**config.mk**
```make
export PLATFORM = ihp-sg13g2
export DESIGN_NAME = vga_timing_gen
export DESIGN_NICKNAME = d
export VERILOG_FILES = /design/src/rtl/vga_timing_gen.sv
export SDC_FILE = /design/constraint.sdc
export NUM_CORES = 1
export LEC_CHECK = 0
export BUFFER_PORTS_ARGS = -buffer_cell sg13g2_buf_2
export CORE_AREA = 20 20 98 101
export DETAILED_ROUTE_END_ITERATION = 12
export DIE_AREA = 0 0 118 121
export PLACE_DENSITY = 0.86
export SKIP_LAST_GASP = 1
export SLEW_MARGIN = 20
export SYNTH_ARGS = -nofsm -noshare
export SYNTH_HDL_FRONTEND = slang
export SYNTH_SLANG_ARGS = --single-unit
```
**constraint.sdc**
```tcl
create_clock -name clk -period 1.3 [get_ports clk]
set_input_delay 0 -clock clk [delete_from_list [all_inputs] [get_ports clk]]
set_output_delay 0 -clock clk [all_outputs]
set_load 0.1 [all_outputs]
```
**src/rtl/vga_timing_gen.sv**
```systemverilog
// VGA raster timing generator: pixel prescaler, x/y counters, syncs and a registered colour path.
// Define VGA_TEST_PATTERN_EN to add a test_en input that swaps renderer colour for 8 vertical bars.
module vga_timing_gen #(
  parameter int H_ACTIVE  = 640,
  parameter int H_FRONT   = 16,
  parameter int H_SYNC    = 96,
  parameter int H_BACK    = 48,
  parameter int V_ACTIVE  = 480,
  parameter int V_FRONT   = 10,
  parameter int V_SYNC    = 2,
  parameter int V_BACK    = 33,
  parameter bit HSYNC_POL = 1'b0,
  parameter bit VSYNC_POL = 1'b0,
  parameter int CLK_DIV   = 1,
  parameter int COLOR_W   = 4,
  localparam int H_TOTAL  = H_ACTIVE + H_FRONT + H_SYNC + H_BACK,
  localparam int V_TOTAL  = V_ACTIVE + V_FRONT + V_SYNC + V_BACK,
  localparam int XW       = $clog2(H_TOTAL),
  localparam int YW       = $clog2(V_TOTAL)
) (
  input  logic               clk,
  input  logic               reset,
  input  logic [COLOR_W-1:0] pix_r,
  input  logic [COLOR_W-1:0] pix_g,
  input  logic [COLOR_W-1:0] pix_b,
`ifdef VGA_TEST_PATTERN_EN
  input  logic               test_en,
`endif
  output logic [XW-1:0]      x,
  output logic [YW-1:0]      y,
  output logic               active,
  output logic               pix_stb,
  output logic               line_start,
  output logic               frame_start,
  output logic               hsync,
  output logic               vsync,
  output logic [COLOR_W-1:0] red,
  output logic [COLOR_W-1:0] green,
  output logic [COLOR_W-1:0] blue
);

  localparam int DW = (CLK_DIV > 1) ? $clog2(CLK_DIV) : 1;
  localparam logic [DW-1:0] DIV_LAST = DW'(CLK_DIV - 1);
  localparam logic [XW-1:0] X_LAST   = XW'(H_TOTAL - 1);
  localparam logic [XW-1:0] X_ACT    = XW'(H_ACTIVE);
  localparam logic [XW-1:0] HS_START = XW'(H_ACTIVE + H_FRONT);
  localparam logic [XW-1:0] HS_END   = XW'(H_ACTIVE + H_FRONT + H_SYNC);
  localparam logic [YW-1:0] Y_LAST   = YW'(V_TOTAL - 1);
  localparam logic [YW-1:0] Y_ACT    = YW'(V_ACTIVE);
  localparam logic [YW-1:0] VS_START = YW'(V_ACTIVE + V_FRONT);
  localparam logic [YW-1:0] VS_END   = YW'(V_ACTIVE + V_FRONT + V_SYNC);

  if (H_ACTIVE < 1 || H_FRONT < 1 || H_SYNC < 1 || H_BACK < 1 ||
      V_ACTIVE < 1 || V_FRONT < 1 || V_SYNC < 1 || V_BACK < 1 || CLK_DIV < 1) begin : g_param_check
    $error("vga_timing_gen: porch, sync and active sizes and CLK_DIV must all be >= 1");
  end

  logic [DW-1:0]      div;
  logic               hs_region;
  logic               vs_region;
  logic [COLOR_W-1:0] src_r;
  logic [COLOR_W-1:0] src_g;
  logic [COLOR_W-1:0] src_b;

  // pix_stb is registered so the first strobe lands on the CLK_DIV-th edge after reset
  always_ff @(posedge clk or posedge reset) begin
    if (reset) begin
      div     <= '0;
      pix_stb <= 1'b0;
    end else begin
      pix_stb <= (div == DIV_LAST);
      div     <= (div == DIV_LAST) ? '0 : div + DW'(1);
    end
  end

  always_ff @(posedge clk or posedge reset) begin
    if (reset) begin
      x <= '0;
      y <= '0;
    end else if (pix_stb) begin
      if (x == X_LAST) begin
        x <= '0;
        y <= (y == Y_LAST) ? '0 : y + YW'(1);
      end else begin
        x <= x + XW'(1);
      end
    end
  end

  assign active      = (x < X_ACT) && (y < Y_ACT);
  assign line_start  = (x == '0);
  assign frame_start = line_start && (y == '0);
  assign hs_region   = (x >= HS_START) && (x < HS_END);
  assign vs_region   = (y >= VS_START) && (y < VS_END);

`ifdef VGA_TEST_PATTERN_EN
  localparam int BAR_W = (H_ACTIVE / 8 >= 1) ? H_ACTIVE / 8 : 1;
  int         bar_raw;
  logic [2:0] bar;

  always_comb begin
    bar_raw = int'(x) / BAR_W;
    bar     = (bar_raw > 7) ? 3'd7 : 3'(bar_raw);
  end

  assign src_r = test_en ? {COLOR_W{bar[0]}} : pix_r;
  assign src_g = test_en ? {COLOR_W{bar[1]}} : pix_g;
  assign src_b = test_en ? {COLOR_W{bar[2]}} : pix_b;
`else
  assign src_r = pix_r;
  assign src_g = pix_g;
  assign src_b = pix_b;
`endif

  // Syncs and colour share one pipeline stage so they stay mutually aligned
  always_ff @(posedge clk or posedge reset) begin
    if (reset) begin
      hsync <= ~HSYNC_POL;
      vsync <= ~VSYNC_POL;
      red   <= '0;
      green <= '0;
      blue  <= '0;
    end else if (pix_stb) begin
      hsync <= hs_region ? HSYNC_POL : ~HSYNC_POL;
      vsync <= vs_region ? VSYNC_POL : ~VSYNC_POL;
      red   <= active ? src_r : '0;
      green <= active ? src_g : '0;
      blue  <= active ? src_b : '0;
    end
  end

endmodule

```
Word level (Yosys, flattened, before mapping)
Cells that the tools add are included.
{"block": "totals", "word_cells": 36, "out_inout_bits": 38, "reg_bits": 36, "input_bits": 14}
{"block": "op_classes", "reduce_logical": 7, "mux": 8, "addsub": 3, "order_cmp": 6, "n_eq_ne": 2, "bitwise_logic": 1}
{"operator": "adder 10 x 1 -> 10 bit, second input constant", "n": 2}
{"operator": "equality test 10 bit, second input constant", "n": 2}
{"operator": "zero test 10 bit", "n": 2}
{"operator": "< comparator 10 bit, second input constant", "n": 2}
{"operator": "< comparator 10 x 9 -> 1 bit, second input constant", "n": 2}
{"operator": "two-way mux 10 bit", "n": 2}
{"operator": "two-way mux 4 bit", "n": 3}
{"operator": "greater-or-equal comparator 10 bit, second input constant", "n": 1}
{"operator": "greater-or-equal comparator 10 x 9 -> 1 bit, second input constant", "n": 1}
{"operator": "logical AND 1 bit", "n": 4}
{"operator": "two-way mux 1 bit", "n": 3}
{"operator": "AND reduction 2 bit", "n": 1}
{"operator": "adder 1 bit, second input constant", "n": 1}
{"operator": "NOT 1 bit", "n": 1}

Longest topological paths before layout
Gate-level depths: netlist (run 1).
{"block": "logic_depth", "depth_word": 3, "depth_mapped": 6}

Worst setup path before layout (run 1)
OpenSTA, ideal clock, no wires.
{"block": "synth_path", "path_type": "register to output", "from": "reg x[7]", "to": "out frame_start", "arrival_ns": 1.627, "n_path_buf": 1, "stages_incl_launch_ff": 5, "slack_ns": -0.327, "cell_sequence": "dfrbpq_1 buf_1 nor4_1 and3_1 and3_1"}
{"block": "synth_via", "elab_chain_len": 2}
{"element": "start, declared", "line": "29", "source": "output logic [XW-1:0] x,"}
{"element": "start signal, assigned", "line": "85", "source": "x <= x + XW'(1);"}
{"element": "zero test 10 bit", "line": "91", "source": "assign line_start = (x == '0);"}
{"element": "net line_start", "line": "33", "source": "output logic line_start,"}
{"element": "logical AND 1 bit", "line": "92", "source": "assign frame_start = line_start && (y == '0);"}
{"element": "end, declared", "line": "34", "source": "output logic frame_start,"}
The timed path passes the listed nets, and every way through them passes these cells.

Final worst setup path (run 1)
{"block": "layout_path", "from": "reg x[1]", "to": "reg y[5]"}
{"block": "layout_via", "elab_chain_len": 2}
{"element": "equality test 10 bit", "line": "81", "source": "if (x == X_LAST) begin"}
{"element": "AND reduction 2 bit (no source line)"}
{"element": "end signal, assigned", "line": "83", "source": "y <= (y == Y_LAST) ? '0 : y + YW'(1);"}
{"element": "end, declared", "line": "30", "source": "output logic [YW-1:0] y,"}
No other way between the ends.
A chain may end at the register's enable or synchronous reset.

==> results of run 1 <==
==> worst max-delay path, stage by stage (launching register included) <==
cell      delay, ns
dfrbpq_2       0.22
and4_2         0.22
and3_1         0.16
nand3_1        0.18
nor3_1         0.18
xnor2_1        0.12
==> synth_stat cells <==
| cell type | instances |
|---|---|
| xor2_1 | 4 |
| buf_2 | 1 |
| nor3_1 | 9 |
| buf_8 | 1 |
| tiehi | 1 |
| and2_1 | 1 |
| and4_2 | 1 |
| nor2_1 | 8 |
| and3_1 | 7 |
| a21oi_1 | 3 |
| buf_1 | 5 |
| inv_1 | 20 |
| nand2b_1 | 1 |
| nand4_1 | 3 |
| or3_1 | 1 |
| or4_1 | 1 |
| nor2b_1 | 1 |
| nand2_1 | 14 |
| xnor2_1 | 11 |
| nor4_2 | 1 |
| o21ai_1 | 18 |
| nand3_1 | 19 |
| nor4_1 | 5 |
| nand3b_1 | 1 |
| mux2_1 | 3 |
| dfrbpq_1 | 35 |
| or2_1 | 2 |
==> registers in the layout, summed over array words and instances (netlist names) <==
signal,cells
vsync,1
x,10
hsync,1
green,4
pix_stb,1
y,10
blue,4
red,4
==> power by group through the flow <==
stage	clock network, mW	logic [mW]	registers [mW]
4_1_cts	0.531	0.853	1.75
6_report	0.536	0.853	1.75
2_1_floorplan	0	0.191	2.21
3_5_place_dp	0	0.823	1.77
5_1_grt	0.593	0.890	1.77
3_3_place_gp	0	0.828	1.76
==> repair_timing <==
item	4_1_cts	5_1_grt
hold endpoints to repair	12	0
hold buffers	12	0
gates resized for setup	0	4
endpoints found under the setup margin	0	2
==> worst max-delay path by stage <==
stage	from	end	slack [ns]
floorplan	x[1]	y[4]	-0.04
global placement	pix_stb	x[8]	0.19
detailed placement	x[1]	y[5]	0.15
CTS	x[8]	active	0.05
global route	y[5]	frame_start	0.01
finish	x[1]	y[5]	0.10
==> stage by stage <==
step	util	TNS, ns	area (µm²)
3_3_place_gp	0.616	0	3620
4_1_cts	0.678	0	3980
3_5_place_dp	0.616	0	3620
6_report	0.680	0	4000
5_1_grt	0.680	0	4000
2_1_floorplan	-	-0.115	3100
==> layer usage <==
layer,vias up,wire length [µm],GRT usage
Metal1,797,-,-
Metal2,716,3930,0.201
Metal3,54,2550,0.0896
Metal4,2,246,0
Metal5,-,21,0
==> cell usage in the layout, fill, tap and decap left out, types with 8 or more instances in the layout <==
cell type / instances
dfrbpq_2: 13
nor2_1: 8
dlygate4sd3_1: 12
buf_1: 17
nand3_1: 19
nand2_1: 14
nor3_1: 9
dfrbpq_1: 22
inv_1: 25
buf_2: 51
xnor2_1: 11
buf_4: 11
o21ai_1: 18
==> area by class of cell <==
type	count	area share
clock buffer	10	0.0345
clock inverter	5	0.00681
sequential	35	0.435
timing repair buffer	81	0.201
inverter	20	0.0272
multi-input combinational	114	0.294
tie	1	0.00181
==> logic make-up after synthesis <==
| kind of cell | Yosys count |
|---|---|
| other | 1 |
| muxes | 3 |
| DFF | 35 |
| buffers and inverters | 27 |
| xor gates and xnor gates | 15 |
| and+or+nand+nor | 75 |
| AOI/OAI and AO/OA | 21 |
==> impl_metrics.toml, run 1 <==
[yosys]
synth_nets = 191
synth_top_area_share = 0.558
yosysSeqAreaShare = 0.558
synth_xor_area_frac = 0.0708
yosysWarningCount = 1
syn_avg_cell_area_um2 = 17.4
yosys.area_share.simple = 0.232
syn_area_um2 = 3080
synthDistinctLibCells = 27
yosys_register_bits = 35
syn_inst = 177
synth_comb_area_leader = "simple AND/OR/NAND/NOR gates"
synth_mux_area_frac = 0.0177
synth_top_cell_by_area = "dfrbpq_1"
synth_compound_area_frac = 0.0619
synth.area.top_cells = "dfrbpq_1 (56%), nand3_1 (5.6%), o21ai_1 (5.3%), xnor2_1 (5.2%), inv_1 (3.5%)"

[pwr]
pwr-share-comb = 0.272
p_seq_frac = 0.558
leakage_nw = 146
p_per_area_nw_per_um2 = 786
vdd_ir_drop_max_uv = 10100
p_int_mw = 2.12
finalPower_mw = 3.14
swShare = 0.325
clock_power_share = 0.171
p_switching_mw = 1.02

[placement]
dpl.cell_count = 239
hpwl_mm = 4.90
port_buffers = 51
dp_slack_ns = 0.152
routabilityCongestion = 0.487

[layout]
area_delta_synth_final_pct = 30.0
nFillCells = 273
layout-drive-gt1-share = 0.297
antenna_cells = 0
multi_input_comb_area_um2 = 1180
layout.cells.non_filler = 266
regArea_um2 = 1740
nets = 276

[critical_path]
critPathMaxFanout = 5
crit_required_ns = 1.39
arrival_ns = 1.29
crit_type = "register to register"
reg2reg_from = "x[1]"
cp-start-kind = "register"
r2r-end = "y[5]"
r2r_cells = 5
r2r_setup_slack_ns = 0.10
endpoint_kind = "register"

[sta]
tightestPinTransition_ns = 0.227
setup_viol = 0
hold_violations = 0
slew_headroom = 0.909
grt_setup_unrepaired = "false"
setup_slack_ns = 0.102
max_freq_mhz = 835
timing.final.crit_period_ns = 1.20
skew_ns = 0.00862
hold_ws_ns = 0.113
min_period_over_period = 0.922
drv_slew = 0
fanout_violations = 0

[clocking]
htree_levels = 3
numCtsBuffers = 9
root_buffer = "buf_4"
cts_sinks = 35
cts_setup_buffers = 0
worstSkewPairLatency_ns = 0.22
clk_pin_slew_worst_paths_ns = 0.04
clockBufferDepth = 2
cts_tree = "done"

[die]
rows = 20
die_w_um = 118
die-area_um2 = 14300
die_h_um = 121
start_util = 0.523
tap_cells = 0
core-area_um2 = 5880
io_pins = 52

[flow_run]
maxCapViolCount = 0

[global_routing]
grt_max_degree = 9
grt-ovfl-total = 0
grt_antenna_before_repair = 0
grt_pass1_vias = 1571
grt_pass1_wl_mm = 10.5
grt_util_all_layers = 0.0686

[drt]
wl_per_cell_um = 25.4
drt-total-wl_mm = 6.75
num_vias = 1569
first_iter_violations = 91
dr.pass1.iters = 4
drcViolationCount = 0
ant_nets = 0
avgViaCountPerCell = 5.90

[worst_hold_path]
hp-class = "input pin to asynchronous set/reset pin"

[run_status]
status = "complete, no violations"
(Power assumes the default switching activity.)
==> run 2, diff against run 1 <==
--- a/config.mk
+++ b/config.mk
@@ -10,6 +10,7 @@
 export DETAILED_ROUTE_END_ITERATION = 12
 export DIE_AREA = 0 0 118 121
 export PLACE_DENSITY = 0.86
+export RECOVER_POWER = 100
 export SKIP_LAST_GASP = 1
 export SLEW_MARGIN = 20
 export SYNTH_ARGS = -nofsm -noshare
==> run 2 against run 1 <==
Total power decreased by 1.1%. Fmax decreased by 2.5%. First-iteration DRC count increased by 2.2%.
==> impl_metrics.toml, run 2 (synthesis results as in run 1) <==
[die]
start_util = 0.523
die-area_um2 = 14300
die_w_um = 118
tap_cells = 0
io_pins = 52
core-area_um2 = 5880
die_h_um = 121
rows = 20

[sta]
timing.final.crit_period_ns = 1.23
slew_headroom = 0.826
max_freq_mhz = 813
fin_tns_setup_ns = 0
setup_slack_ns = 0.0707
hold_violations = 0
tightestPinTransition_ns = 0.437
grt_setup_unrepaired = "false"
setup_viol = 0
fanout_violations = 0
min_period_over_period = 0.946
hold_ws_ns = 0.115
drv_slew = 0
skew_ns = 0.00802

[critical_path]
cp_cell_sequence = "and4_1 > and3_1 > nand3_1 > nor4_1 > xor2_1"
crit_buf_inv = 0
critPathMaxFanout = 6
cp-start-kind = "register"
crit_slowest_cell = "dfrbpq_1"
crit_required_ns = 1.39
reg2reg_from = "pix_stb"
max_stage_delay_ns = 0.23
endpoint_kind = "register"
r2r_cells = 5
crit_type = "register to register"
arrival_ns = 1.32
crit_family = "simple AND/OR/NAND/NOR gates"
r2r-end = "y[6]"
r2r_setup_slack_ns = 0.07

[clocking]
numCtsBuffers = 9
cts_tree = "done"
cts_sinks = 35
clockBufferDepth = 2
clk_pin_slew_worst_paths_ns = 0.04
cts_setup_buffers = 0
htree_levels = 3
worstSkewPairLatency_ns = 0.22
root_buffer = "buf_4"

[drt]
wl_per_cell_um = 25.4
wl_metal3_mm = 2.56
dr.pass1.iters = 4
wl_metal2_mm = 4.01
first_iter_violations = 93
ant_nets = 0
avgViaCountPerCell = 5.82
wl_metal4_um = 176
drt-total-wl_mm = 6.74
num_vias = 1549
drcViolationCount = 0

[pwr]
finalPower_mw = 3.11
vdd_ir_drop_max_uv = 9440
leakage_nw = 146
p_per_area_nw_per_um2 = 793

[layout]
layout.cells.non_filler = 266
final_common_cell = "buf_1"
regArea_um2 = 1730
multi_input_comb_area_um2 = 1160
layout-drive-gt1-share = 0.147
final_area_um2 = 3920
area_delta_synth_final_pct = 27.4
top_regs = "x (10), y (10)"
antenna_cells = 0
nets = 276
final_cell_mix = "buf_1 (51), inv_1 (25), dfrbpq_1 (25)"
nFillCells = 295
final_util = 0.667

[global_routing]
grt_pass1_vias = 1571
grt_pass1_wl_mm = 10.5
grt_antenna_before_repair = 0
grt_util_all_layers = 0.0686
grt-ovfl-total = 0
grt_max_degree = 9

[placement]
routabilityCongestion = 0.487
dp_slack_ns = 0.152
postPlaceCellArea_um2 = 3620
hpwl_mm = 4.90
port_buffers = 51
dpl.cell_count = 239

[worst_hold_path]
hp-class = "input pin to asynchronous set/reset pin"

[run_status]
status = "complete, no violations"

[flow_run]
maxCapViolCount = 0
run 2: where the power goes:
| part | switching [mW] | internal [mW] |
|---|---|---|
| logic | 0.649 | 0.171 |
| registers | 0.108 | 1.64 |
| clock network | 0.262 | 0.274 |
| total | 1.02 | 2.09 |
run 2: repair_timing:
item | CTS | global route
hold buffers | 12 | 0
resized for setup | 0 | 4
endpoints found under the hold margin | 12 | 0
setup endpoints to repair | 0 | 2
run 2: area by class of cell:
cell class	instances	share of cell area
flip-flops and latches	35	0.442
multi-input cells	114	0.297
repair buffers	81	0.189
clock buffers	10	0.0352
inverters	20	0.0278
clock inverters	5	0.00694
tie cells	1	0.00185
run 2: worst max-delay path by stage:
stage,start,to,cells past startpoint
after floorplan,x[1],y[4],5
after global placement,pix_stb,x[8],6
after detailed placement,x[1],y[5],5
after CTS,x[8],active,4
after global routing,pix_stb,y[6],5
final,pix_stb,y[6],5
run 2: layer usage:
| metal | part of all wire | GRT usage | up-vias |
|---|---|---|---|
| Metal1 | - | - | 798 |
| Metal2 | 0.59 | 0.201 | 720 |
| Metal3 | 0.38 | 0.0896 | 31 |
| Metal4 | 0.026 | 0 | 0 |
| Metal5 | 0 | 0 | - |
==> run 3, diff against run 2 <==
--- a/config.mk
+++ b/config.mk
@@ -6,10 +6,10 @@
 export NUM_CORES = 1
 export LEC_CHECK = 0
 export BUFFER_PORTS_ARGS = -buffer_cell sg13g2_buf_2
-export CORE_AREA = 20 20 98 101
+export CORE_AREA = 20 20 96 99
 export DETAILED_ROUTE_END_ITERATION = 12
-export DIE_AREA = 0 0 118 121
-export PLACE_DENSITY = 0.86
+export DIE_AREA = 0 0 116 119
+export PLACE_DENSITY = 0.89
 export RECOVER_POWER = 100
 export SKIP_LAST_GASP = 1
 export SLEW_MARGIN = 20
==> constraint.sdc (replaced) <==
create_clock -name clk -period 1.5 [get_ports clk]
set_input_delay 0 -clock clk [delete_from_list [all_inputs] [get_ports clk]]
set_output_delay 0 -clock clk [all_outputs]
set_load 0.1 [all_outputs]
==> run 3 against run 2 <==
Routed wire length shrank 4.9%. Via count decreased by 2.8%. Count of clock-buffer cells in the layout grew 1. Sequential share of layout area increased by 0.36 points. Clock power is 12% lower. Die area down 3.3%. Register-to-register slack better by 0.03 ns. Total power shrank 14%. Sequential power shrank 14%. Largest cell class unchanged. Global-route usage down 0.20 points. Final area fell by 1.5%.
==> impl_metrics.toml, run 3 (synthesis results as in run 1) <==
[die]
core-area_um2 = 5730
tap_cells = 0
io_pins = 52
die_h_um = 119
rows = 20
die_w_um = 116
start_util = 0.536
die-area_um2 = 13800

[sta]
grt_setup_unrepaired = "false"
fanout_violations = 0
skew_ns = 0.00605
drv_slew = 0
max_freq_mhz = 715
tightestPinTransition_ns = 0.438
timing.final.crit_period_ns = 1.40
hold_ws_ns = 0.0732
min_period_over_period = 0.932
hold_violations = 0
fin_tns_setup_ns = 0
slew_headroom = 0.825
setup_slack_ns = 0.102
setup_viol = 0

[layout]
layout.cells.non_filler = 262
antenna_cells = 0
area_delta_synth_final_pct = 25.5
final_cell_mix = "buf_1 (51), dfrbpq_1 (32), inv_1 (25)"
final_common_cell = "buf_1"
final_area_um2 = 3860
layout-drive-gt1-share = 0.107
final_util = 0.673
top_regs = "x (10), y (10)"
nets = 271
nFillCells = 280

[placement]
postPlaceCellArea_um2 = 3570
routabilityCongestion = 0.519
port_buffers = 51
dpl.cell_count = 234
dp_slack_ns = 0.226
hpwl_mm = 4.80

[clocking]
numCtsBuffers = 9
ctsResizeCount = 0
cts_sinks = 35
cts_hold_buf = 12
worstSkewPairLatency_ns = 0.22
clockBufferDepth = 2
cts_setup_buffers = 0
cts_tree = "done"
htree_levels = 3
clk_pin_slew_worst_paths_ns = 0.04
root_buffer = "buf_4"

[critical_path]
r2r-end = "y[6]"
critPathMaxFanout = 8
arrival_ns = 1.49
reg2reg_from = "pix_stb"
crit_required_ns = 1.60
cp-start-kind = "register"
r2r_cells = 5
crit_type = "register to register"
r2r_setup_slack_ns = 0.10
endpoint_kind = "register"

[pwr]
p_per_area_nw_per_um2 = 694
leakage_nw = 139
vdd_ir_drop_max_uv = 8950
finalPower_mw = 2.68

[global_routing]
grt_antenna_before_repair = 0
grt-ovfl-total = 0
grt_util_all_layers = 0.0665
grt_max_degree = 9
grt_pass1_wl_mm = 9.94
grt_pass1_vias = 1484

[drt]
avgViaCountPerCell = 5.74
dr.pass1.iters = 4
ant_nets = 0
first_iter_violations = 85
drt-total-wl_mm = 6.41
wl_metal3_mm = 2.35
num_vias = 1505
top_layer = "Metal4"
wl_metal4_um = 356
wl_per_cell_um = 24.5
drcViolationCount = 0
wl_metal2_mm = 3.71

[run_status]
status = "complete, no violations"

[flow_run]
maxCapViolCount = 0

[worst_hold_path]
hp-class = "input pin to asynchronous set/reset pin"
## run 3: changes by cell type in the layout (fill, tap and decap cells not counted), sizes merged
cell | before | now
buf | 79 | 75
## run 3: worst max path at each step
stage / startpoint / endpoint / cells after the start
2_1_floorplan: x[7] / frame_start / 4
3_3_place_gp: x[0] / y[4] / 5
3_5_place_dp: x[1] / y[5] / 5
4_1_cts: y[6] / frame_start / 4
5_1_grt: pix_stb / y[6] / 5
6_report: pix_stb / y[6] / 5
## run 3: final cells by class
cell class                 count  area [µm²]  area share
clock buffer                  11         145      0.0376
inverter                      20         109      0.0282
timing repair buffer          76         688       0.178
multi-input combinational    114        1160       0.301
tie                            1        7.26     0.00188
clock inverter                 5        27.2     0.00705
sequential                    35        1720       0.446
## run 3: worst max-delay path: stages (launching register included)
cell and delay [ns]:
dfrbpq_1 0.26, and4_1 0.23, and3_1 0.22, nand3_1 0.19
nor4_1 0.23, xor2_1 0.14
## run 3: metal layers
layer   vias to the layer above  GRT usage
Metal2                      664      0.201
Metal1                      787          -
Metal3                       54     0.0825
Metal5                        -          0
Metal4                        0          0
## run 3: power breakdown
| group | internal [mW] | switching [mW] |
|---|---|---|
| clock | 0.245 | 0.227 |
| sequential | 1.42 | 0.0930 |
| combinational | 0.141 | 0.557 |
